File: src/rtl/fib_trace_fifo.sv
// Trace capture FIFO for the Fibonacci core: samples {a,b,i,n} whenever the core
// strobes, drains first-word-fall-through over valid/ready, and counts samples lost to overflow.
module fib_trace_fifo #(
  parameter int WIDTH = 11,
  parameter int DEPTH = 8,
  parameter int CNT_W = 8
) (
  input  logic                     clk,
  input  logic                     rst,
  input  logic                     in_valid,
  input  logic [WIDTH-1:0]         in_a,
  input  logic [WIDTH-1:0]         in_b,
  input  logic [WIDTH-1:0]         in_i,
  input  logic [WIDTH-1:0]         in_n,
  output logic                     out_valid,
  input  logic                     out_ready,
  output logic [WIDTH-1:0]         out_a,
  output logic [WIDTH-1:0]         out_b,
  output logic [WIDTH-1:0]         out_i,
  output logic [WIDTH-1:0]         out_n,
  output logic [$clog2(DEPTH):0]   count,
  output logic                     full,
  output logic                     empty,
  output logic                     ovf,
  output logic [CNT_W-1:0]         ovf_cnt,
  input  logic                     clr_ovf
);

  localparam int AW = $clog2(DEPTH);

  logic [AW-1:0]        r_wr_ptr;
  logic [AW-1:0]        r_rd_ptr;
  logic [AW:0]          r_count;
  logic [4*WIDTH-1:0]   r_mem [DEPTH];
  logic                 r_ovf;
  logic [CNT_W-1:0]     r_ovf_cnt;

  logic                 w_full;
  logic                 w_empty;
  logic                 w_pop;
  logic                 w_push;
  logic                 w_drop;

  function automatic logic [CNT_W-1:0] sat_inc(input logic [CNT_W-1:0] v);
    return (&v) ? v : v + 1'b1;
  endfunction

  assign w_full  = (r_count == (AW+1)'(DEPTH));
  assign w_empty = (r_count == '0);
  assign w_pop   = !w_empty && out_ready;
  // A pop frees a slot in the same cycle, so a full FIFO still accepts a push then.
  assign w_push  = in_valid && (!w_full || w_pop);
  assign w_drop  = in_valid && w_full && !w_pop;

  always_ff @(posedge clk or negedge rst) begin
    if (!rst) begin
      r_wr_ptr <= '0;
      r_rd_ptr <= '0;
      r_count  <= '0;
    end else begin
      if (w_push) r_wr_ptr <= r_wr_ptr + 1'b1;
      if (w_pop)  r_rd_ptr <= r_rd_ptr + 1'b1;
      if (w_push && !w_pop)
        r_count <= r_count + 1'b1;
      else if (w_pop && !w_push)
        r_count <= r_count - 1'b1;
    end
  end

  // Storage is cleared on reset so the head fields read zero while empty.
  always_ff @(posedge clk or negedge rst) begin
    if (!rst) begin
      for (int k = 0; k < DEPTH; k++) r_mem[k] <= '0;
    end else if (w_push) begin
      r_mem[r_wr_ptr] <= {in_a, in_b, in_i, in_n};
    end
  end

  // A drop in the same cycle as a clear wins, leaving a count of one.
  always_ff @(posedge clk or negedge rst) begin
    if (!rst) begin
      r_ovf     <= 1'b0;
      r_ovf_cnt <= '0;
    end else if (w_drop) begin
      r_ovf     <= 1'b1;
      r_ovf_cnt <= clr_ovf ? CNT_W'(1) : sat_inc(r_ovf_cnt);
    end else if (clr_ovf) begin
      r_ovf     <= 1'b0;
      r_ovf_cnt <= '0;
    end
  end

  assign {out_a, out_b, out_i, out_n} = r_mem[r_rd_ptr];
  assign out_valid = !w_empty;
  assign count     = r_count;
  assign full      = w_full;
  assign empty     = w_empty;
  assign ovf       = r_ovf;
  assign ovf_cnt   = r_ovf_cnt;

endmodule

File: config.mk
export PLATFORM = asap7
export DESIGN_NAME = fib_trace_fifo
export DESIGN_NICKNAME = d
export VERILOG_FILES = /design/src/rtl/fib_trace_fifo.sv
export SDC_FILE = /design/constraint.sdc
export NUM_CORES = 1
export LEC_CHECK = 0
export ABC_AREA = 1
export BUFFER_PORTS_ARGS = -buffer_cell BUFx2_ASAP7_75t_R
export CAP_MARGIN = 20
export CORE_ASPECT_RATIO = 1.2
export CORE_MARGIN = 0.75
export CORE_UTILIZATION = 60
export CORNER = WC
export CTS_BUF_LIST = BUFx8_ASAP7_75t_R
export CTS_CLUSTER_SIZE = 14
export DETAILED_ROUTE_END_ITERATION = 12
export PLACE_DENSITY_LB_ADDON = 0.05
export SYNTH_ARGS = -nofsm -noshare
export SYNTH_HDL_FRONTEND = slang
export SYNTH_SLANG_ARGS = --single-unit
File: constraint.sdc
# times in ps, capacitances in fF
create_clock -name clk -period 530 [get_ports clk]
set_clock_uncertainty 5 [all_clocks]
set_input_delay 26.5 -clock clk [delete_from_list [all_inputs] [get_ports clk]]
set_output_delay 26.5 -clock clk [all_outputs]
set_load 0.5 [all_outputs]
==> flow_metrics.py, run 1 <==
metrics = {
    "sta": {
        "slew_headroom": 0.2238,
        "drv_slew": 0,
        "period_needed_ps": 545.5,
        "setup_slack_ps": -15.54,
        "setup_viol": 23,
        "fmax_mhz": 1833,
        "tightest_slew_ps": 248.4,
        "rsz0062_at_grt": "true",
        "fin_crit_sh": 1.029,
        "hold_viol": 0,
    },
    "critical_path": {
        "worstSetupEndpointType": "output pin",
        "reg2reg_from": "count[3]",
        "regToRegSetupSlack_ps": 18,
        "r2r_end": "r_mem[115]",
        "cp_slowest_cell": "DFFASRHQNx1",
        "crit_fanout": 12,
        "cp-endpoint": "out_n[9]",
        "path_class": "reg -> out",
        "crit_path_frequent_cell": "BUFx6f",
        "cp.arrival_ps": 514,
        "crit_path_max_incr_delay_ps": 92,
        "setup.worst_path.start_class": "flip-flop",
        "path_cells": "BUFx6f -> INVx5 -> NOR2x2 -> BUFx6f -> BUFx12f -> AO22x2 -> OR3x1 -> AND2x2 -> BUFx3",
        "critical_path_required_ps": 499,
        "startpoint": "r_rd_ptr[0]",
        "reg2reg_depth": 9,
    },
    "floorplanning": {
        "dieHeight_um": 26.26,
        "die_width_um": 22.13,
        "core_area_sq_um": 505.5,
        "die_area_sq_um": 581.1,
        "rows": 91,
        "start_util": 0.6064,
        "boundaryPins": 109,
    },
    "placed_design": {
        "placed_cell_area_sq_um": 329.2,
        "pre_cts_ws_ps": 24.95,
        "port_buffers": 108,
        "post-dp-hpwl_mm": 4.114,
        "gp_congestion": 0.5591,
    },
    "synth": {
        "synth_top_cell_by_area": "DFFASRHQNx1",
        "syn_inst": 2291,
        "synth_compound_area_frac": 0.2233,
        "synth_comb_area_leader": "simple AND/OR/NAND/NOR gates",
        "synth_seq_cells": 371,
        "synth.distinct_cells": 25,
        "avgSynthCellArea_sq_um": 0.1338,
        "ys_warn_count": 1,
        "synth_area_sq_um": 306.5,
        "synthAdderAreaFrac": 0.0006659,
        "synth-seq-area-share": 0.4588,
        "synth_area_leaders": "DFFASRHQNx1 46%, AO21x1 13%, NAND2x1 11%",
        "synth_xor_area_frac": 0.005232,
        "synth-simple-area-share": 0.2254,
        "synth_top_area_share": 0.4588,
    },
    "clock_tree": {
        "clock_latency_ps": 123,
        "h-tree-depth": 2,
        "clockRootBuffer": "BUFx8",
        "cts_tree": "done",
        "cts.clk_slew.worst_paths_ps": 22,
        "cts.path.max_buffers": 3,
        "cts.sink_count": 371,
        "cts_buffers": 45,
    },
    "layout": {
        "nNetsFinal": 2805,
        "final_cell_mix": "444 x AO21x1, 379 x NAND2x1, 371 x DFFASRHQNx1, 371 x TIEHIx1, 369 x OR3x1",
        "drive_gt1_frac": 0.1430,
        "antenna_cells": 0,
        "area.growth.synth_to_final_pct": 13.41,
        "fin_area_sq_um": 347.6,
        "final_common_cell": "AO21x1",
    },
    "drt": {
        "drt-total-wl_mm": 7.485,
        "final_antenna_net_count": 0,
        "vias": 23401,
        "drc": 0,
        "via_per_inst": 7.892,
        "first_pass_iters": 4,
        "wire_per_inst_um": 2.524,
        "dr.first_iter.drc_count": 646,
    },
    "outcome": {
        "violations": "negative setup slack",
        "status": "finished with violations",
    },
    "grt": {
        "grt_pass1_wl_mm": 11.59,
        "overflow": 0,
        "grt_pass1_vias": 21314,
        "grt_max_degree": 90,
        "grt_usage": 0.1542,
    },
    "flow_run": {
        "drv_cap": 0,
    },
    "power_and_ir_drop": {
        "peakVddDrop_uv": 6773,
        "p_leak_nw": 2922,
        "powerDensity_mw_per_mm2": 11310,
    },
    "min_path": {
        "hp-class": "in -> reg",
    },
}
==> stage by stage <==
stage	cells	power, mW	TNS [ps]	hold WS, ps	util
after detailed placement	2818	3.325	0	49.18	0.6513
after global placement	2818	3.302	0	48.58	0.6513
final	2965	3.931	-106.6	5.129	0.6877
after floorplan	2661	2.951	0	-6.748	-
after CTS	2962	3.908	-133.8	0.1715	0.6866
after global routing	2965	4.064	-633.7	1.620	0.6877
==> cell type report <==
class / instances / area, sq um
multi-input cells: 1463 / 139.6
tie cells: 371 / 16.23
inverters: 253 / 11.58
flip-flops and latches: 371 / 140.6
well taps: 182 / 5.307
clock buffers: 58 / 10.15
clock inverters: 17 / 0.7873
repair buffers: 250 / 23.37
fillers: 2801 / 157.9
==> worst min-delay path by stage <==
stage,startpoint,endpoint,depth (start not counted)
floorplan,rst,count[0],0
global placement,clr_ovf,ovf,2
detailed placement,clr_ovf,ovf,2
CTS,in_n[0],r_mem[0],5
global route,in_n[0],r_mem[0],5
finish,in_b[9],r_mem[339],5
==> sequential cells by signal (all words and copies together) (netlist names) <==
signal,cells
ovf,1
r_rd_ptr,3
count,4
ovf_cnt,8
r_mem,352
r_wr_ptr,3
==> power by group <==
group | switching, mW | internal, mW
Combinational | 1.13 | 0.953
Clock | 0.230 | 0.293
Sequential | 0.196 | 1.13
Total | 1.55 | 2.38
==> routing by layer <==
| metal | wire (um) | GRT usage |
|---|---|---|
| M2 | 2395 | 0.3755 |
| M3 | 3852 | 0.3261 |
| M4 | 1119 | 0.03360 |
| M5 | 111 | 0.01960 |
| M6 | 6 | 0 |
| M7 | 0 | 0 |
==> worst max-delay path: cells and delay by family (launching register included) <==
family / cells / cell delay (ps)
AND/OR/NAND/NOR: 3 / 100
AO/OA/AOI/OAI: 1 / 45
flip-flops: 1 / 92
buffers and inverters: 5 / 145
==> cell families after synthesis <==
family	count (synthesis)
buffers and inverters	456
other	1
adders and majority gates	1
and+or+nand+nor	783
DFF	371
AOI/OAI and AO/OA	669
xor gates and xnor gates	10
==> cells in the mapped netlist <==
library cell    n
BUFx3          30
OR3x1         369
AO21x1        444
TIEHIx1         1
NAND2x2         3
AND2x2         14
BUFx4f          2
NOR2x2          1
NAND3x1         5
DFFASRHQNx1   371
OAI21x1         9
NAND2x1       379
INVx2           2
AOI21x1        91
AO22x1         16
NOR2x1         11
INVx1         249
OA21x2          1
FAx1            1
AND3x1          1
INVx3           2
AO221x1        72
OA22x2         36
XOR2x2         10
BUFx2         171
==> repair_timing <==
| item | in CTS | in global routing |
|---|---|---|
| endpoints found under the setup margin | 44 | 44 |
| hold buffers | 58 | 2 |
| pin swaps | 3 | 8 |
| setup buffers | 8 | 1 |
| cloned | 3 | 0 |
| endpoints found under the hold margin | 428 | 3 |
Note: power is estimated with default switching activity, not from simulation.
==> run 2: changes to the inputs <==
Settings changed: ABC_AREA 1 to not set, SETUP_SLACK_MARGIN set to 50.0.
==> flow_metrics.py, run 2 <==
metrics = {
    "floorplanning": {
        "die_width_um": 21.68,
        "boundaryPins": 109,
        "core_area_sq_um": 484.0,
        "die_area_sq_um": 557.6,
        "rows": 89,
        "dieHeight_um": 25.72,
        "start_util": 0.6059,
    },
    "layout": {
        "final_common_cell": "INVx1",
        "nNetsFinal": 2866,
        "antenna_cells": 0,
        "area.growth.synth_to_final_pct": 17.98,
        "final_util": 0.7149,
        "top_register": "r_mem",
        "regArea_sq_um": 140.6,
        "multi_input_area_sq_um": 121.9,
        "final_cell_mix": "394 x INVx1, 371 x DFFASRHQNx1, 371 x TIEHIx1, 313 x AO21x1, 273 x BUFx2",
        "fillerInstances": 2574,
        "drive_gt1_frac": 0.2723,
        "largest_register_ffs": 352,
    },
    "synth": {
        "avgSynthCellArea_sq_um": 0.1326,
        "syn_inst": 2211,
        "synth_seq_cells": 371,
        "yosys-top-cells-count": "376 x INVx1, 371 x DFFASRHQNx1, 313 x AO21x1",
        "synth_top_area_share": 0.4795,
        "synth-seq-area-share": 0.4795,
        "synthAdderAreaFrac": 0.0006960,
        "synth.distinct_cells": 35,
        "async_reset_ff_frac": 1.000,
        "synth_area_sq_um": 293.3,
        "synth_ff_type": "DFFASRHQNx1",
        "synth_area_leaders": "DFFASRHQNx1 48%, AO21x1 9.3%, OA21x2 6.2%",
        "synth_top_cell_by_area": "DFFASRHQNx1",
        "synth-simple-area-share": 0.1782,
        "ys_warn_count": 1,
        "synth_xor_area_frac": 0.002734,
        "synth_comb_area_leader": "compound AO/OA/AOI/OAI gates",
        "synth_most_common_cell": "INVx1",
        "synth_compound_area_frac": 0.2321,
    },
    "sta": {
        "hold_viol": 0,
        "rsz0062_at_grt": "true",
        "holdWs_ps": 17.16,
        "drv_slew": 0,
        "slew_headroom": 0.2691,
        "setup_slack_ps": -20.84,
        "tightest_slew_ps": 233.9,
        "setup_viol": 40,
        "fin_crit_sh": 1.039,
        "fmax_mhz": 1815,
        "period_needed_ps": 550.8,
    },
    "outcome": {
        "status": "finished with violations",
        "violations": "negative setup slack",
    },
    "critical_path": {
        "setup.worst_path.start_class": "flip-flop",
        "crit_fanout": 25,
        "cp_slowest_cell": "DFFASRHQNx1",
        "crit_path_max_incr_delay_ps": 99,
        "path_cells": "BUFx10 -> BUFx12f -> NAND2x1 -> OA211x2 -> OR3x1 -> OA21x2 -> BUFx2",
        "critical_path_required_ps": 499,
        "worstSetupEndpointType": "output pin",
        "path_class": "reg -> out",
        "regToRegSetupSlack_ps": 30,
        "cp.arrival_ps": 519,
        "path_buf_inv": 3,
        "critPathTopFamily": "buffers and inverters",
    },
    "drt": {
        "first_pass_iters": 4,
        "drt-total-wl_mm": 7.361,
        "wire_per_inst_um": 2.437,
        "route.m4.wl_mm": 1.121,
        "via_per_inst": 7.677,
        "final_antenna_net_count": 0,
        "wl_m2_mm": 2.240,
        "drc": 0,
        "dr.first_iter.drc_count": 602,
        "m3_length_mm": 3.858,
        "vias": 23185,
    },
    "grt": {
        "overflow": 0,
        "grt_usage": 0.1555,
        "grt_pass1_wl_mm": 11.23,
        "grt_max_degree": 58,
        "grt_pass1_vias": 20709,
    },
    "placed_design": {
        "gp_congestion": 0.5701,
        "port_buffers": 108,
        "post-dp-hpwl_mm": 4.219,
    },
    "clock_tree": {
        "h-tree-depth": 2,
        "cts_tree": "done",
        "clockRootBuffer": "BUFx8",
        "cts.sink_count": 371,
        "cts_buffers": 45,
        "cts.clk_slew.worst_paths_ps": 22,
        "cts.path.max_buffers": 3,
        "clock_latency_ps": 124,
    },
    "min_path": {
        "hp-class": "in -> reg",
    },
    "power_and_ir_drop": {
        "p_leak_nw": 3228,
        "peakVddDrop_uv": 3627,
        "powerDensity_mw_per_mm2": 10700,
    },
    "flow_run": {
        "drv_cap": 0,
    },
}
run 2: cell count changes after synthesis, moves of 36 or more:
| cell | before | now |
|---|---|---|
| OA21x2 | 1 | 179 |
| AO221x1 | 72 | 0 |
| INVx1 | 249 | 376 |
| AO21x1 | 444 | 313 |
| AOI21x1 | 91 | 46 |
| OA211x2 | 0 | 133 |
| NAND2x1 | 379 | 136 |
| OA22x2 | 36 | 0 |
| OR3x1 | 369 | 189 |
| NOR2x1 | 11 | 52 |
| AND3x1 | 1 | 184 |
run 2: cells by family (layout without fill, tap and decap cells):
kind of cell / after synthesis / count (layout)
compound gates: 680 / 680
simple gates: 589 / 589
buf+inv: 564 / 825
flops: 371 / 371
xor+xnor: 5 / 5
fa+ha+maj: 1 / 1
other cells: 1 / 371
run 2: layer usage:
layer | GRT usage | vias up
M1 | - | 8162
M2 | 0.3657 | 12790
M3 | 0.3403 | 2059
M4 | 0.02933 | 168
M5 | 0.02241 | 4
M6 | 0 | 2
M7 | 0 | -
run 2: cell type report:
type	instances	area share
flip-flops and latches	371	0.4065
clock buffers	51	0.02579
inverters	377	0.04825
repair buffers	375	0.1024
tie cells	371	0.04690
multi-input cells	1275	0.3524
clock inverters	22	0.002865
well taps	178	0.01500
run 2: path summary, 6_finish.rpt:
check | start | end | cells past startpoint
max | r_rd_ptr[1] | out_b[7] | 7
min | in_n[10] | r_mem[54] | 5
max reg2reg | count[2] | count[2] | 9
min reg2reg | r_mem[284] | r_mem[284] | 2
max in group asynchronous | rst | r_mem[136] | 5
min in group asynchronous | rst | r_mem[297] | 5
run 2: what timing repair did:
action / CTS / global route
hold buffers: 149 / 0
endpoints found under the setup margin: 275 / 285
pin swaps: 6 / 7
setup buffers: 9 / 8
hold endpoints to repair: 417 / 0
gates cloned: 7 / 5
run 2: worst min-delay path, cell delays in order:
cell	delay [ps]
BUFx2	19
BUFx2	23
BUFx2	26
OR3x1	22
OA21x2	25
run 2: metrics by stage:
stage               power [mW]  area, sq um  instances  setup TNS, ps  setup WS, ps
floorplan                2.725        309.7       2581              0         4.249
global placement         3.023        316.7       2769              0         35.92
detailed placement       3.044        316.7       2769              0         20.60
CTS                      3.646        342.6       3007         -617.2        -23.56
global route             3.824        346.0       3020          -1248        -38.81
finish                   3.701        346.0       3020         -474.9        -20.84
run 2: report_power, final:
part | switching (mW) | internal [mW] | total (mW)
Sequential | 0.181 | 1.09 | 1.27
Clock | 0.227 | 0.260 | 0.487
Combinational | 0.900 | 1.04 | 1.94
Total | 1.31 | 2.39 | 3.70
==> run 3: changes to the inputs <==
Settings changed: CELL_PAD_IN_SITES_DETAIL_PLACEMENT set to 1, CELL_PAD_IN_SITES_GLOBAL_PLACEMENT set to 2, CORE_UTILIZATION 60 to 43.
==> flow_metrics.py, run 3 (synthesis gave the netlist of run 2 again) <==
metrics = {
    "outcome": {
        "status": "finished with violations",
        "violations": "negative setup slack",
    },
    "power_and_ir_drop": {
        "powerDensity_mw_per_mm2": 10820,
        "p_leak_nw": 3224,
        "peakVddDrop_uv": 3677,
    },
    "floorplanning": {
        "dieHeight_um": 30.11,
        "start_util": 0.4344,
        "die_width_um": 25.34,
        "core_area_sq_um": 675.1,
        "die_area_sq_um": 762.9,
        "boundaryPins": 109,
        "rows": 105,
    },
    "drt": {
        "topRoutingLayerUsed": "M5",
        "drt-total-wl_mm": 8.375,
        "first_pass_iters": 4,
        "vias": 23232,
        "drc": 0,
        "route.m4.wl_um": 769,
        "final_antenna_net_count": 0,
        "dr.first_iter.drc_count": 427,
        "wire_per_inst_um": 2.739,
        "m3_length_mm": 4.267,
        "via_per_inst": 7.597,
        "wl_m2_mm": 3.167,
    },
    "layout": {
        "fillerInstances": 4751,
        "largest_register_ffs": 352,
        "stdcell_count": 3058,
        "regArea_sq_um": 140.6,
        "drive_gt1_frac": 0.2721,
        "final_cell_mix": "398 x INVx1, 371 x DFFASRHQNx1, 371 x TIEHIx1, 313 x AO21x1, 263 x BUFx2",
        "fin_area_sq_um": 347.4,
        "area.growth.synth_to_final_pct": 18.46,
        "top_register": "r_mem",
        "multi_input_area_sq_um": 121.9,
        "final_common_cell": "INVx1",
        "final_util": 0.5146,
        "nNetsFinal": 2863,
        "antenna_cells": 0,
    },
    "clock_tree": {
        "cts.path.max_buffers": 3,
        "cts_buffers": 48,
        "cts.sink_count": 371,
        "cts_tree": "done",
        "clockRootBuffer": "BUFx8",
        "cts.clk_slew.worst_paths_ps": 22,
        "clock_latency_ps": 126,
        "h-tree-depth": 2,
    },
    "sta": {
        "slew_headroom": 0.2137,
        "rsz0062_at_grt": "true",
        "tightest_slew_ps": 251.6,
        "fin_crit_sh": 1.065,
        "drv_slew": 0,
        "setup_viol": 44,
        "holdWs_ps": 8.916,
        "hold_viol": 0,
        "tns_ps": -690.4,
        "fmax_mhz": 1771,
        "period_needed_ps": 564.7,
        "setup_slack_ps": -34.69,
    },
    "min_path": {
        "hp-class": "in -> async",
    },
    "placed_design": {
        "placed_cell_area_sq_um": 317.7,
        "gp_congestion": 0.5591,
        "dp.cells": 2800,
        "port_buffers": 108,
        "post-dp-hpwl_mm": 4.773,
    },
    "grt": {
        "grt_max_degree": 72,
        "grt_pass1_wl_mm": 12.30,
        "grt_usage": 0.1299,
        "overflow": 0,
        "grt_pass1_vias": 21456,
    },
    "critical_path": {
        "regToRegSetupSlack_ps": 61,
        "setup.worst_path.start_class": "flip-flop",
        "worstSetupEndpointType": "output pin",
        "path_class": "reg -> out",
        "cp.arrival_ps": 533,
        "r2r_end": "r_mem[296]",
        "reg2reg_depth": 8,
        "reg2reg_from": "count[0]",
        "cp-endpoint": "out_i[5]",
        "crit_fanout": 49,
        "startpoint": "r_rd_ptr[1]",
        "critical_path_required_ps": 499,
    },
    "flow_run": {
        "drv_cap": 0,
    },
}
run 3: worst max-delay path, stage by stage (launching register included):
cell	delay, ps
DFFASRHQNx1	105
BUFx6f	45
BUFx16f	41
OA211x2	81
OR3x1	48
OA21x2	31
BUFx3	28
run 3: worst min-delay path by stage:
stage | start | to | slack [ps] | depth (start not counted)
finish | rst | r_mem[333] | 9 | 4
global route | in_valid | ovf | 1 | 4
CTS | in_valid | ovf | 0.7 | 4
detailed placement | rst | r_mem[107] | 51 | 1
global placement | rst | r_mem[19] | 51 | 1
floorplan | rst | count[0] | -7 | 0
run 3: metrics by stage:
| stage | power (mW) | setup slack, ps |
|---|---|---|
| after CTS | 3.717 | -23.84 |
| after global routing | 3.907 | -49.73 |
| final | 3.760 | -34.69 |
| after global placement | 3.067 | 27.54 |
| after detailed placement | 3.087 | 21.48 |
| after floorplan | 2.725 | 4.249 |
run 3: repair_timing:
action / in CTS / in global routing
setup endpoints to repair: 245 / 254
setup buffers: 8 / 9
pin swaps: 7 / 13
hold buffers: 146 / 0
hold endpoints to repair: 434 / 0
gates cloned: 4 / 6
run 3: routing by layer:
metal | vias up | GRT usage
M6 | 0 | 0
M5 | 0 | 0.02048
M3 | 1380 | 0.2812
M4 | 177 | 0.01945
M1 | 8165 | -
M7 | - | 0
M2 | 13510 | 0.3091
run 3: layout make-up:
cell class	instances	area share
flip-flops and latches	371	0.4048
multi-input cells	1275	0.3507
repair buffers	369	0.09916
inverters	377	0.04868
tie cells	371	0.04671
clock buffers	56	0.02820
well taps	210	0.01763
clock inverters	29	0.004071
run 3: power by group:
group | switching [mW] | internal, mW
Combinational | 0.927 | 1.04
Clock | 0.241 | 0.288
Sequential | 0.175 | 1.09
